<file path="src/rtl/axis_pkg.sv">
// Shared types for the AXI4-Stream packet path: FIFO state encoding and the stored beat layout.
`timescale 1ns/1ps
package axis_pkg;

    typedef enum logic {ACCEPT, DROP} pfifo_state_e;

    localparam int AXIS_DATA_W = 32;

    typedef struct packed {
        logic                   last;
        logic [AXIS_DATA_W-1:0] data;
    } axis_beat_t;

endpackage

</file>
<file path="src/rtl/axis_pkt_mem.sv">
// Beat storage for the packet FIFO: one synchronous write port, one asynchronous read port, no reset.
`timescale 1ns/1ps
module axis_pkt_mem #(
    parameter int DATA_W = 32,
    parameter int DEPTH  = 16,
    parameter int ADDR_W = $clog2(DEPTH)
) (
    input  logic              clk_i,
    input  logic              we_i,
    input  logic [ADDR_W-1:0] waddr_i,
    input  logic [DATA_W:0]   wdata_i,
    input  logic [ADDR_W-1:0] raddr_i,
    output logic [DATA_W:0]   rdata_o
);

    logic [DATA_W:0] mem_q [DEPTH];

    always_ff @(posedge clk_i) begin
        if (we_i) mem_q[waddr_i] <= wdata_i;
    end

    assign rdata_o = mem_q[raddr_i];

endmodule

</file>
<file path="src/rtl/axis_packet_fifo.sv">
// Store-and-forward AXI4-Stream packet FIFO: packets become visible downstream only once their
// tlast beat is stored; packets longer than DEPTH beats are discarded whole and counted.
//   state  | meaning
//   ACCEPT | storing beats of the open packet, tready follows FIFO space
//   DROP   | swallowing the rest of an oversize packet until its tlast
`timescale 1ns/1ps
module axis_packet_fifo
    import axis_pkg::*;
#(
    parameter int  DATA_W = 32,
    parameter int  DEPTH  = 16,
    parameter int  CNT_W  = 16,
    localparam int ADDR_W = $clog2(DEPTH)
) (
    input  logic              axis_aclk,
    input  logic              axis_aresetn,
    input  logic [DATA_W-1:0] s0_axis_tdata,
    input  logic              s0_axis_tvalid,
    output logic              s0_axis_tready,
    input  logic              s0_axis_tlast,
    output logic [DATA_W-1:0] m0_axis_tdata,
    output logic              m0_axis_tvalid,
    input  logic              m0_axis_tready,
    output logic              m0_axis_tlast,
    output logic [ADDR_W:0]   pkt_count,
    output logic [CNT_W-1:0]  drop_count
);

    localparam logic [ADDR_W:0] DEPTH_P = (ADDR_W+1)'(DEPTH);
    localparam logic [ADDR_W:0] PTR_ONE = (ADDR_W+1)'(1);

    pfifo_state_e    state_q, state_d;
    logic [ADDR_W:0] wr_ptr_q, wr_ptr_d;
    logic [ADDR_W:0] wr_commit_q, wr_commit_d;
    logic [ADDR_W:0] rd_ptr_q, rd_ptr_d;
    logic [ADDR_W:0] pkt_cnt_q, pkt_cnt_d;
    logic [CNT_W-1:0] drop_cnt_q, drop_cnt_d;

    logic [ADDR_W:0] used, pend;
    logic            in_hs, out_hs, mem_we, commit;
    logic [DATA_W:0] rd_beat;

    assign used = wr_ptr_q - rd_ptr_q;
    assign pend = wr_ptr_q - wr_commit_q;

    // Ready is held low while reset is asserted so nothing is accepted into a clearing FIFO.
    assign s0_axis_tready = axis_aresetn && ((state_q == DROP) || (used != DEPTH_P));
    assign in_hs          = s0_axis_tvalid && s0_axis_tready;
    assign mem_we         = in_hs && (state_q == ACCEPT);

    assign m0_axis_tvalid = (rd_ptr_q != wr_commit_q);
    assign out_hs         = m0_axis_tvalid && m0_axis_tready;
    assign m0_axis_tlast  = rd_beat[DATA_W];
    assign m0_axis_tdata  = rd_beat[DATA_W-1:0];

    assign pkt_count  = pkt_cnt_q;
    assign drop_count = drop_cnt_q;

    axis_pkt_mem #(
        .DATA_W (DATA_W),
        .DEPTH  (DEPTH),
        .ADDR_W (ADDR_W)
    ) u_mem (
        .clk_i   (axis_aclk),
        .we_i    (mem_we),
        .waddr_i (wr_ptr_q[ADDR_W-1:0]),
        .wdata_i ({s0_axis_tlast, s0_axis_tdata}),
        .raddr_i (rd_ptr_q[ADDR_W-1:0]),
        .rdata_o (rd_beat)
    );

    always_comb begin
        state_d     = state_q;
        wr_ptr_d    = wr_ptr_q;
        wr_commit_d = wr_commit_q;
        drop_cnt_d  = drop_cnt_q;
        commit      = 1'b0;
        unique case (state_q)
            ACCEPT: begin
                if (in_hs) begin
                    if (s0_axis_tlast) begin
                        wr_ptr_d    = wr_ptr_q + PTR_ONE;
                        wr_commit_d = wr_ptr_q + PTR_ONE;
                        commit      = 1'b1;
                    end else if (pend + PTR_ONE == DEPTH_P) begin
                        // Packet cannot fit even in an empty FIFO: roll back and discard the rest.
                        wr_ptr_d = wr_commit_q;
                        state_d  = DROP;
                        if (drop_cnt_q != '1) drop_cnt_d = drop_cnt_q + CNT_W'(1);
                    end else begin
                        wr_ptr_d = wr_ptr_q + PTR_ONE;
                    end
                end
            end
            DROP: begin
                if (in_hs && s0_axis_tlast) state_d = ACCEPT;
            end
            default: state_d = ACCEPT;
        endcase
    end

    always_comb begin
        rd_ptr_d  = out_hs ? rd_ptr_q + PTR_ONE : rd_ptr_q;
        pkt_cnt_d = pkt_cnt_q;
        case ({commit, out_hs && m0_axis_tlast})
            2'b10:   pkt_cnt_d = pkt_cnt_q + PTR_ONE;
            2'b01:   pkt_cnt_d = pkt_cnt_q - PTR_ONE;
            default: pkt_cnt_d = pkt_cnt_q;
        endcase
    end

    always_ff @(posedge axis_aclk or negedge axis_aresetn) begin
        if (!axis_aresetn) begin
            state_q     <= ACCEPT;
            wr_ptr_q    <= '0;
            wr_commit_q <= '0;
            rd_ptr_q    <= '0;
            pkt_cnt_q   <= '0;
            drop_cnt_q  <= '0;
        end else begin
            state_q     <= state_d;
            wr_ptr_q    <= wr_ptr_d;
            wr_commit_q <= wr_commit_d;
            rd_ptr_q    <= rd_ptr_d;
            pkt_cnt_q   <= pkt_cnt_d;
            drop_cnt_q  <= drop_cnt_d;
        end
    end

endmodule

</file>
<file path="config.mk">
export PLATFORM = ihp-sg13g2
export DESIGN_NAME = axis_packet_fifo
export DESIGN_NICKNAME = d
export VERILOG_FILES = /design/src/rtl/axis_pkg.sv /design/src/rtl/axis_pkt_mem.sv /design/src/rtl/axis_packet_fifo.sv
export SDC_FILE = /design/constraint.sdc
export NUM_CORES = 1
export LEC_CHECK = 0
export BUFFER_PORTS_ARGS = -buffer_cell sg13g2_buf_2
export CAP_MARGIN = 10
export CORE_MARGIN = 25
export CORE_UTILIZATION = 41
export DETAILED_ROUTE_END_ITERATION = 10
export PLACE_DENSITY = 0.57
export SETUP_SLACK_MARGIN = 0.05
export SLEW_MARGIN = 15
export SYNTH_ARGS = -nofsm -noshare
export SYNTH_HDL_FRONTEND = slang
export SYNTH_SLANG_ARGS = --single-unit
</file>
<file path="constraint.sdc">
create_clock -name axis_aclk -period 1.82 [get_ports axis_aclk]
set_clock_uncertainty 0.2 [all_clocks]
set_input_delay 0.182 -clock axis_aclk [delete_from_list [all_inputs] [get_ports axis_aclk]]
set_output_delay 0.182 -clock axis_aclk [all_outputs]
set_load 0.01 [all_outputs]
</file>
# Yosys cells after proc, flatten, opt, wreduce, memory -nomap -nowiden

Memories as Yosys holds them, arrays and structs flattened.
Index checks and enable logic that the tools add are counted.

Word-level logic and storage cells: 47
ROM bits: 0
Memory bits (writable): 528
Memories kept: 1
Bits in latches: 0
Flip-flop bits (word level): 37

Multiplexer cells: 13
Reductions and logical operators: 11
Order comparisons: 0
Eq/ne operators: 6
Divide/modulo/power cells: 0
Multipliers: 0
Add/subtract/negate cells: 8
Shifts and indexed selects: 0
Bitwise gates (word level): 2

Memories:

| memory      | words | bits a word | rd ports | clocked after Yosys merged registers in | write ports | line               | text |
|---|---|---|---|---|---|---|---|
| u_mem.mem_q | 16    | 33          | 1        | 0                                       | 1           | axis_pkt_mem.sv:16 | `logic [DATA_W:0] mem_q [DEPTH];` |

Operators with widths:

| kind                                             | number |
|---|---|
| adder 5 x 1 -> 5 bit, second input constant      | 4 |
| adder 16 x 1 -> 16 bit, second input constant    | 1 |
| inequality test 16 bit, second input constant    | 1 |
| two-way mux 5 bit                                | 2 |
| one-hot mux 5 bit (2 select lines)               | 1 |
| subtractor 5 bit                                 | 2 |
| two-way mux 1 bit                                | 9 |
| logical AND 1 bit                                | 6 |
| == test 5 bit, second input constant             | 1 |
| inequality test 5 bit                            | 1 |
| inequality test 5 bit, second input constant     | 1 |
| AND reduction 5 bit                              | 1 |
| subtractor 5 x 1 -> 5 bit, second input constant | 1 |
| AND reduction 3 bit                              | 1 |
| == test 2 x 1 -> 1 bit, second input constant    | 1 |
| == test 2 bit, second input constant             | 1 |
| inverter 1 bit                                   | 2 |
| one-hot mux 1 bit (2 select lines)               | 1 |
| AND reduction 2 bit                              | 1 |
| nonzero test 2 bit                               | 1 |
| logical OR 1 bit                                 | 1 |

# Logic depth before layout (Yosys ltp)

Word-level depth: 9
Depth in mapped cells: 12
Gate-level depth less buffers: 7

# Hierarchy

A second synthesis with hierarchy kept.

Cell total of the unflattened synthesis: 1701
Area total of the unflattened synthesis: 48804.7 um^2

By module, submodules not included:

| module           | cells each | instances | area an instance (um^2) |
|---|---|---|---|
| axis_pkt_mem     | 1498       | 1         | 45096.2 |
| axis_packet_fifo | 203        | 1         | 3708.5 |

# Worst setup path before layout

No wires, ideal clock.

Path type: register to output
Start: reg rd_ptr_q[0]
End: out m0_axis_tdata[23]
Setup slack: 0.092 ns
Arrival: 1.346 ns
Cell stages (with the launch flop): 7
Required time: 1.438 ns
Cells stage by stage: dfrbpq_1 buf_2 buf_2 buf_2 buf_2 mux4_1 mux4_1

Longest elaborated chain between the ends: 1

RTL lines:

| item                      | line                    | text |
|---|---|---|
| from (decl)               | axis_packet_fifo.sv:35  | `logic [ADDR_W:0] rd_ptr_q, rd_ptr_d;` |
| from (signal assigned)    | axis_packet_fifo.sv:124 | `rd_ptr_q <= rd_ptr_d;` |
| memory read (16 x 33 bit) | --                      |  |
| to (decl)                 | axis_packet_fifo.sv:21  | `output logic [DATA_W-1:0] m0_axis_tdata,` |

Every way passes these cells.

# Worst setup path in the final report

Start: reg rd_ptr_q[0]
End: out m0_axis_tdata[29]

The elaborated chain is that of the path after synthesis.

==> results.sh <==
export IMPL_status="finished, violations left"
export IMPL_failed_checks="max-fanout violations, negative setup slack"
export IMPL_synth_top_area_share_pct=57.79
export IMPL_ys_seq_elements=565
export IMPL_worstSetupStartpointType="flop"
export IMPL_grt_pass1_vias=16690
export IMPL_grt_setup_unrepaired="yes"
export IMPL_place_gp_congestion=0.4772
export IMPL_synthTopCellsByArea="dfrbpq_1, mux2_1, mux4_1"
export IMPL_core_mm2=0.1161
export IMPL_drc=0
export IMPL_grt_max_degree=17
export IMPL_yosysMostFrequentCell="dfrbpq_1"
export IMPL_syn_area_per_cell_um2=29.38
export IMPL_synth_commonest_cells="dfrbpq_1, mux2_1, mux4_1"
export IMPL_grt_pass1_wl_um=132000
export IMPL_start_util_pct=41.25
export IMPL_die_w_um=391.8
export IMPL_rows=90
export IMPL_synthFlopType="dfrbpq_1"
export IMPL_relSlewSlack_pct=89.73
export IMPL_clkSlewWorstSetupHoldPaths_ns=0.03
export IMPL_routed_via_density=5.820
export IMPL_portBuffers=92
export IMPL_cts_buffers=88
export IMPL_die_h_um=391.8
export IMPL_maxSlewViolCount=0
export IMPL_finalCritPeriodShare_pct=102.9
export IMPL_gr_total_overflow=0
export IMPL_path_common_cell="buf_16"
export IMPL_h_tree_depth=4
export IMPL_arrival_ns=1.49
export IMPL_syn_area_mm2=0.04790
export IMPL_firstDrtPassIters=5
export IMPL_path_cells="buf_8, buf_16, buf_2, buf_16, buf_16, mux4_1, mux4_1, buf_2"
export IMPL_max_freq_mhz=533.9
export IMPL_syn_inst=1630
export IMPL_end_kind="primary output"
export IMPL_synth_top_area_cell="dfrbpq_1"
export IMPL_whs_ns=0.07834
export IMPL_power_leakage_nw=3938
export IMPL_tritoncts="done"
export IMPL_cp_slowest_cell="mux4_1"
export IMPL_finalCriticalPeriod_ns=1.873
export IMPL_drive_above_1_share_pct=17.01
export IMPL_cap_violations=0
export IMPL_dieArea_mm2=0.1535
export IMPL_finalSetupViolations=5
export IMPL_total_power_mw=52.86
export IMPL_drt_initial_drc_count=575
export IMPL_ir_drop_mv=20.22
export IMPL_ys_warnings_count=1
export IMPL_dp_hpwl_um=64410
export IMPL_num_vias=14810
export IMPL_ys_seq_area_share_pct=57.79
export IMPL_nNetsFinal=2574
export IMPL_powerDensity_mw_per_mm2=844.3
export IMPL_drv_fanout=1
export IMPL_cts_sinks=565
export IMPL_cts_buffer_depth=3
export IMPL_critical_path_max_stage_delay_ns=0.24
export IMPL_hold_path_class="flop to flop"
export IMPL_cts_root_buf="buf_16"
export IMPL_tap_cells=0
export IMPL_clock_latency_ns=0.34
export IMPL_antenna_cells=0
export IMPL_dpl_cell_area_mm2=0.05380
export IMPL_ys_types=34
export IMPL_antenna_found_initial=0
export IMPL_setup_ws_ns=-0.05287
export IMPL_io_pins=93
export IMPL_drt_antenna_violating_nets=0
export IMPL_critical_path_required_ns=1.44
export IMPL_pre_cts_ws_ns=-0.09363
export IMPL_wl_per_cell_um=35.17
export IMPL_totalWireLength_um=89510
export IMPL_worstMarginPinSlew_ns=0.2574
export IMPL_worstPathMaxFanout=7
export IMPL_path_class="flop to primary output"
export IMPL_grtUsageTotal_pct=7.524
export IMPL_syn2layout_area_growth_pct=30.73
export IMPL_fin_area_mm2=0.06261
export IMPL_hold_viol_final=0
==> kinds of logic after synthesis <==
| logic type | Yosys count | share of synthesized area, % |
|---|---|---|
| other | 1 | 0.01515 |
| flip-flops | 565 | 57.79 |
| XOR/XNOR | 44 | 1.333 |
| AO/OA/AOI/OAI | 20 | 0.4203 |
| buffers and inverters | 203 | 5.250 |
| AND/OR/NAND/NOR | 100 | 1.913 |
| multiplexers | 697 | 33.28 |
==> cell type report <==
cell class,count,area (um^2)
Timing Repair Buffer,486,8852
Fill cell,5709,53490
Multi-Input combinational cell,861,17780
Sequential cell,565,27680
Inverter,7,38.10
Tie cell,528,3832
Clock buffer,98,4424
==> power by group <==
part           internal [mW]  total [mW]  switching [mW]
combinational           10.1        15.1            5.07
clock                   7.77        11.6            3.85
sequential              24.2        26.1            1.88
==> worst paths after layout <==
check                              from           endpoint  slack [ns]  cells after the start
setup / recovery            rd_ptr_q[0]  m0_axis_tdata[29]       -0.05                      8
hold / removal             pkt_count[4]       pkt_count[4]        0.08                      1
setup reg to reg            rd_ptr_q[0]  u_mem.mem_q[1][1]        0.04                     13
hold reg to reg            pkt_count[4]       pkt_count[4]        0.08                      1
max in group asynchronous  axis_aresetn            state_q        0.36                      6
min in group asynchronous  axis_aresetn      drop_count[9]        0.36                      3
==> per-stage QoR <==
stage | std cells | util (%) | setup TNS [ns]
floorplan | 2157 | - | 0
global placement | 2330 | 46.33 | -1.265
detailed placement | 2330 | 46.33 | -0.8207
CTS | 2485 | 51.87 | -2.098
global route | 2545 | 53.93 | -11.04
finish | 2545 | 53.93 | -0.1019
==> layout by cell type, fill, tap and decap left out, types with 2 or more instances in the layout <==
| cell | n |
|---|---|
| buf_1 | 141 |
| a21oi_1 | 5 |
| a21oi_2 | 2 |
| nor3_2 | 5 |
| and2_1 | 8 |
| nand4_1 | 5 |
| and4_1 | 4 |
| nor2b_1 | 5 |
| a21o_1 | 3 |
| nor2_2 | 9 |
| buf_16 | 184 |
| nand2_1 | 16 |
| tiehi | 528 |
| nand2b_1 | 6 |
| nand2_2 | 6 |
| dfrbpq_2 | 2 |
| o21ai_1 | 8 |
| nand3b_1 | 4 |
| mux4_1 | 165 |
| a22oi_1 | 2 |
| dlygate4sd3_1 | 37 |
| buf_4 | 26 |
| xnor2_1 | 32 |
| xor2_1 | 12 |
| buf_2 | 117 |
| buf_8 | 79 |
| dfrbpq_1 | 563 |
| mux2_1 | 532 |
| nor3_1 | 4 |
| inv_1 | 7 |
| nor2_1 | 9 |
| nand3_1 | 13 |
==> routing by layer <==
layer   GRT usage (%)  vias up  wire, um
Metal1              -     7909         -
Metal2          17.39     6852     46990
Metal3          13.08       50     42120
Metal4              0        0       402
Metal5              0        -         0
==> worst max-delay path, delay by kind of cell (launching register included) <==
| family | cells | cell delay, ns |
|---|---|---|
| buffers and inverters | 6 | 0.50 |
| flip-flops | 1 | 0.19 |
| multiplexers | 2 | 0.46 |
==> repair_timing <==
| action | in CTS | in global routing |
|---|---|---|
| hold buffers | 37 | 0 |
| endpoints found under the setup margin | 228 | 543 |
| resized for setup | 147 | 159 |
| setup buffers | 20 | 62 |
| pin swaps | 0 | 26 |
| hold endpoints to repair | 310 | 0 |
==> sequential cells by signal, summed over array words and instances, names as in the netlist <==
register     count
wr_ptr_q         5
rd_ptr_q         5
pkt_count        5
state_q          1
drop_count      16
u_mem.mem_q    528
wr_commit_q      5
Note: power is estimated with default switching activity, not from simulation.
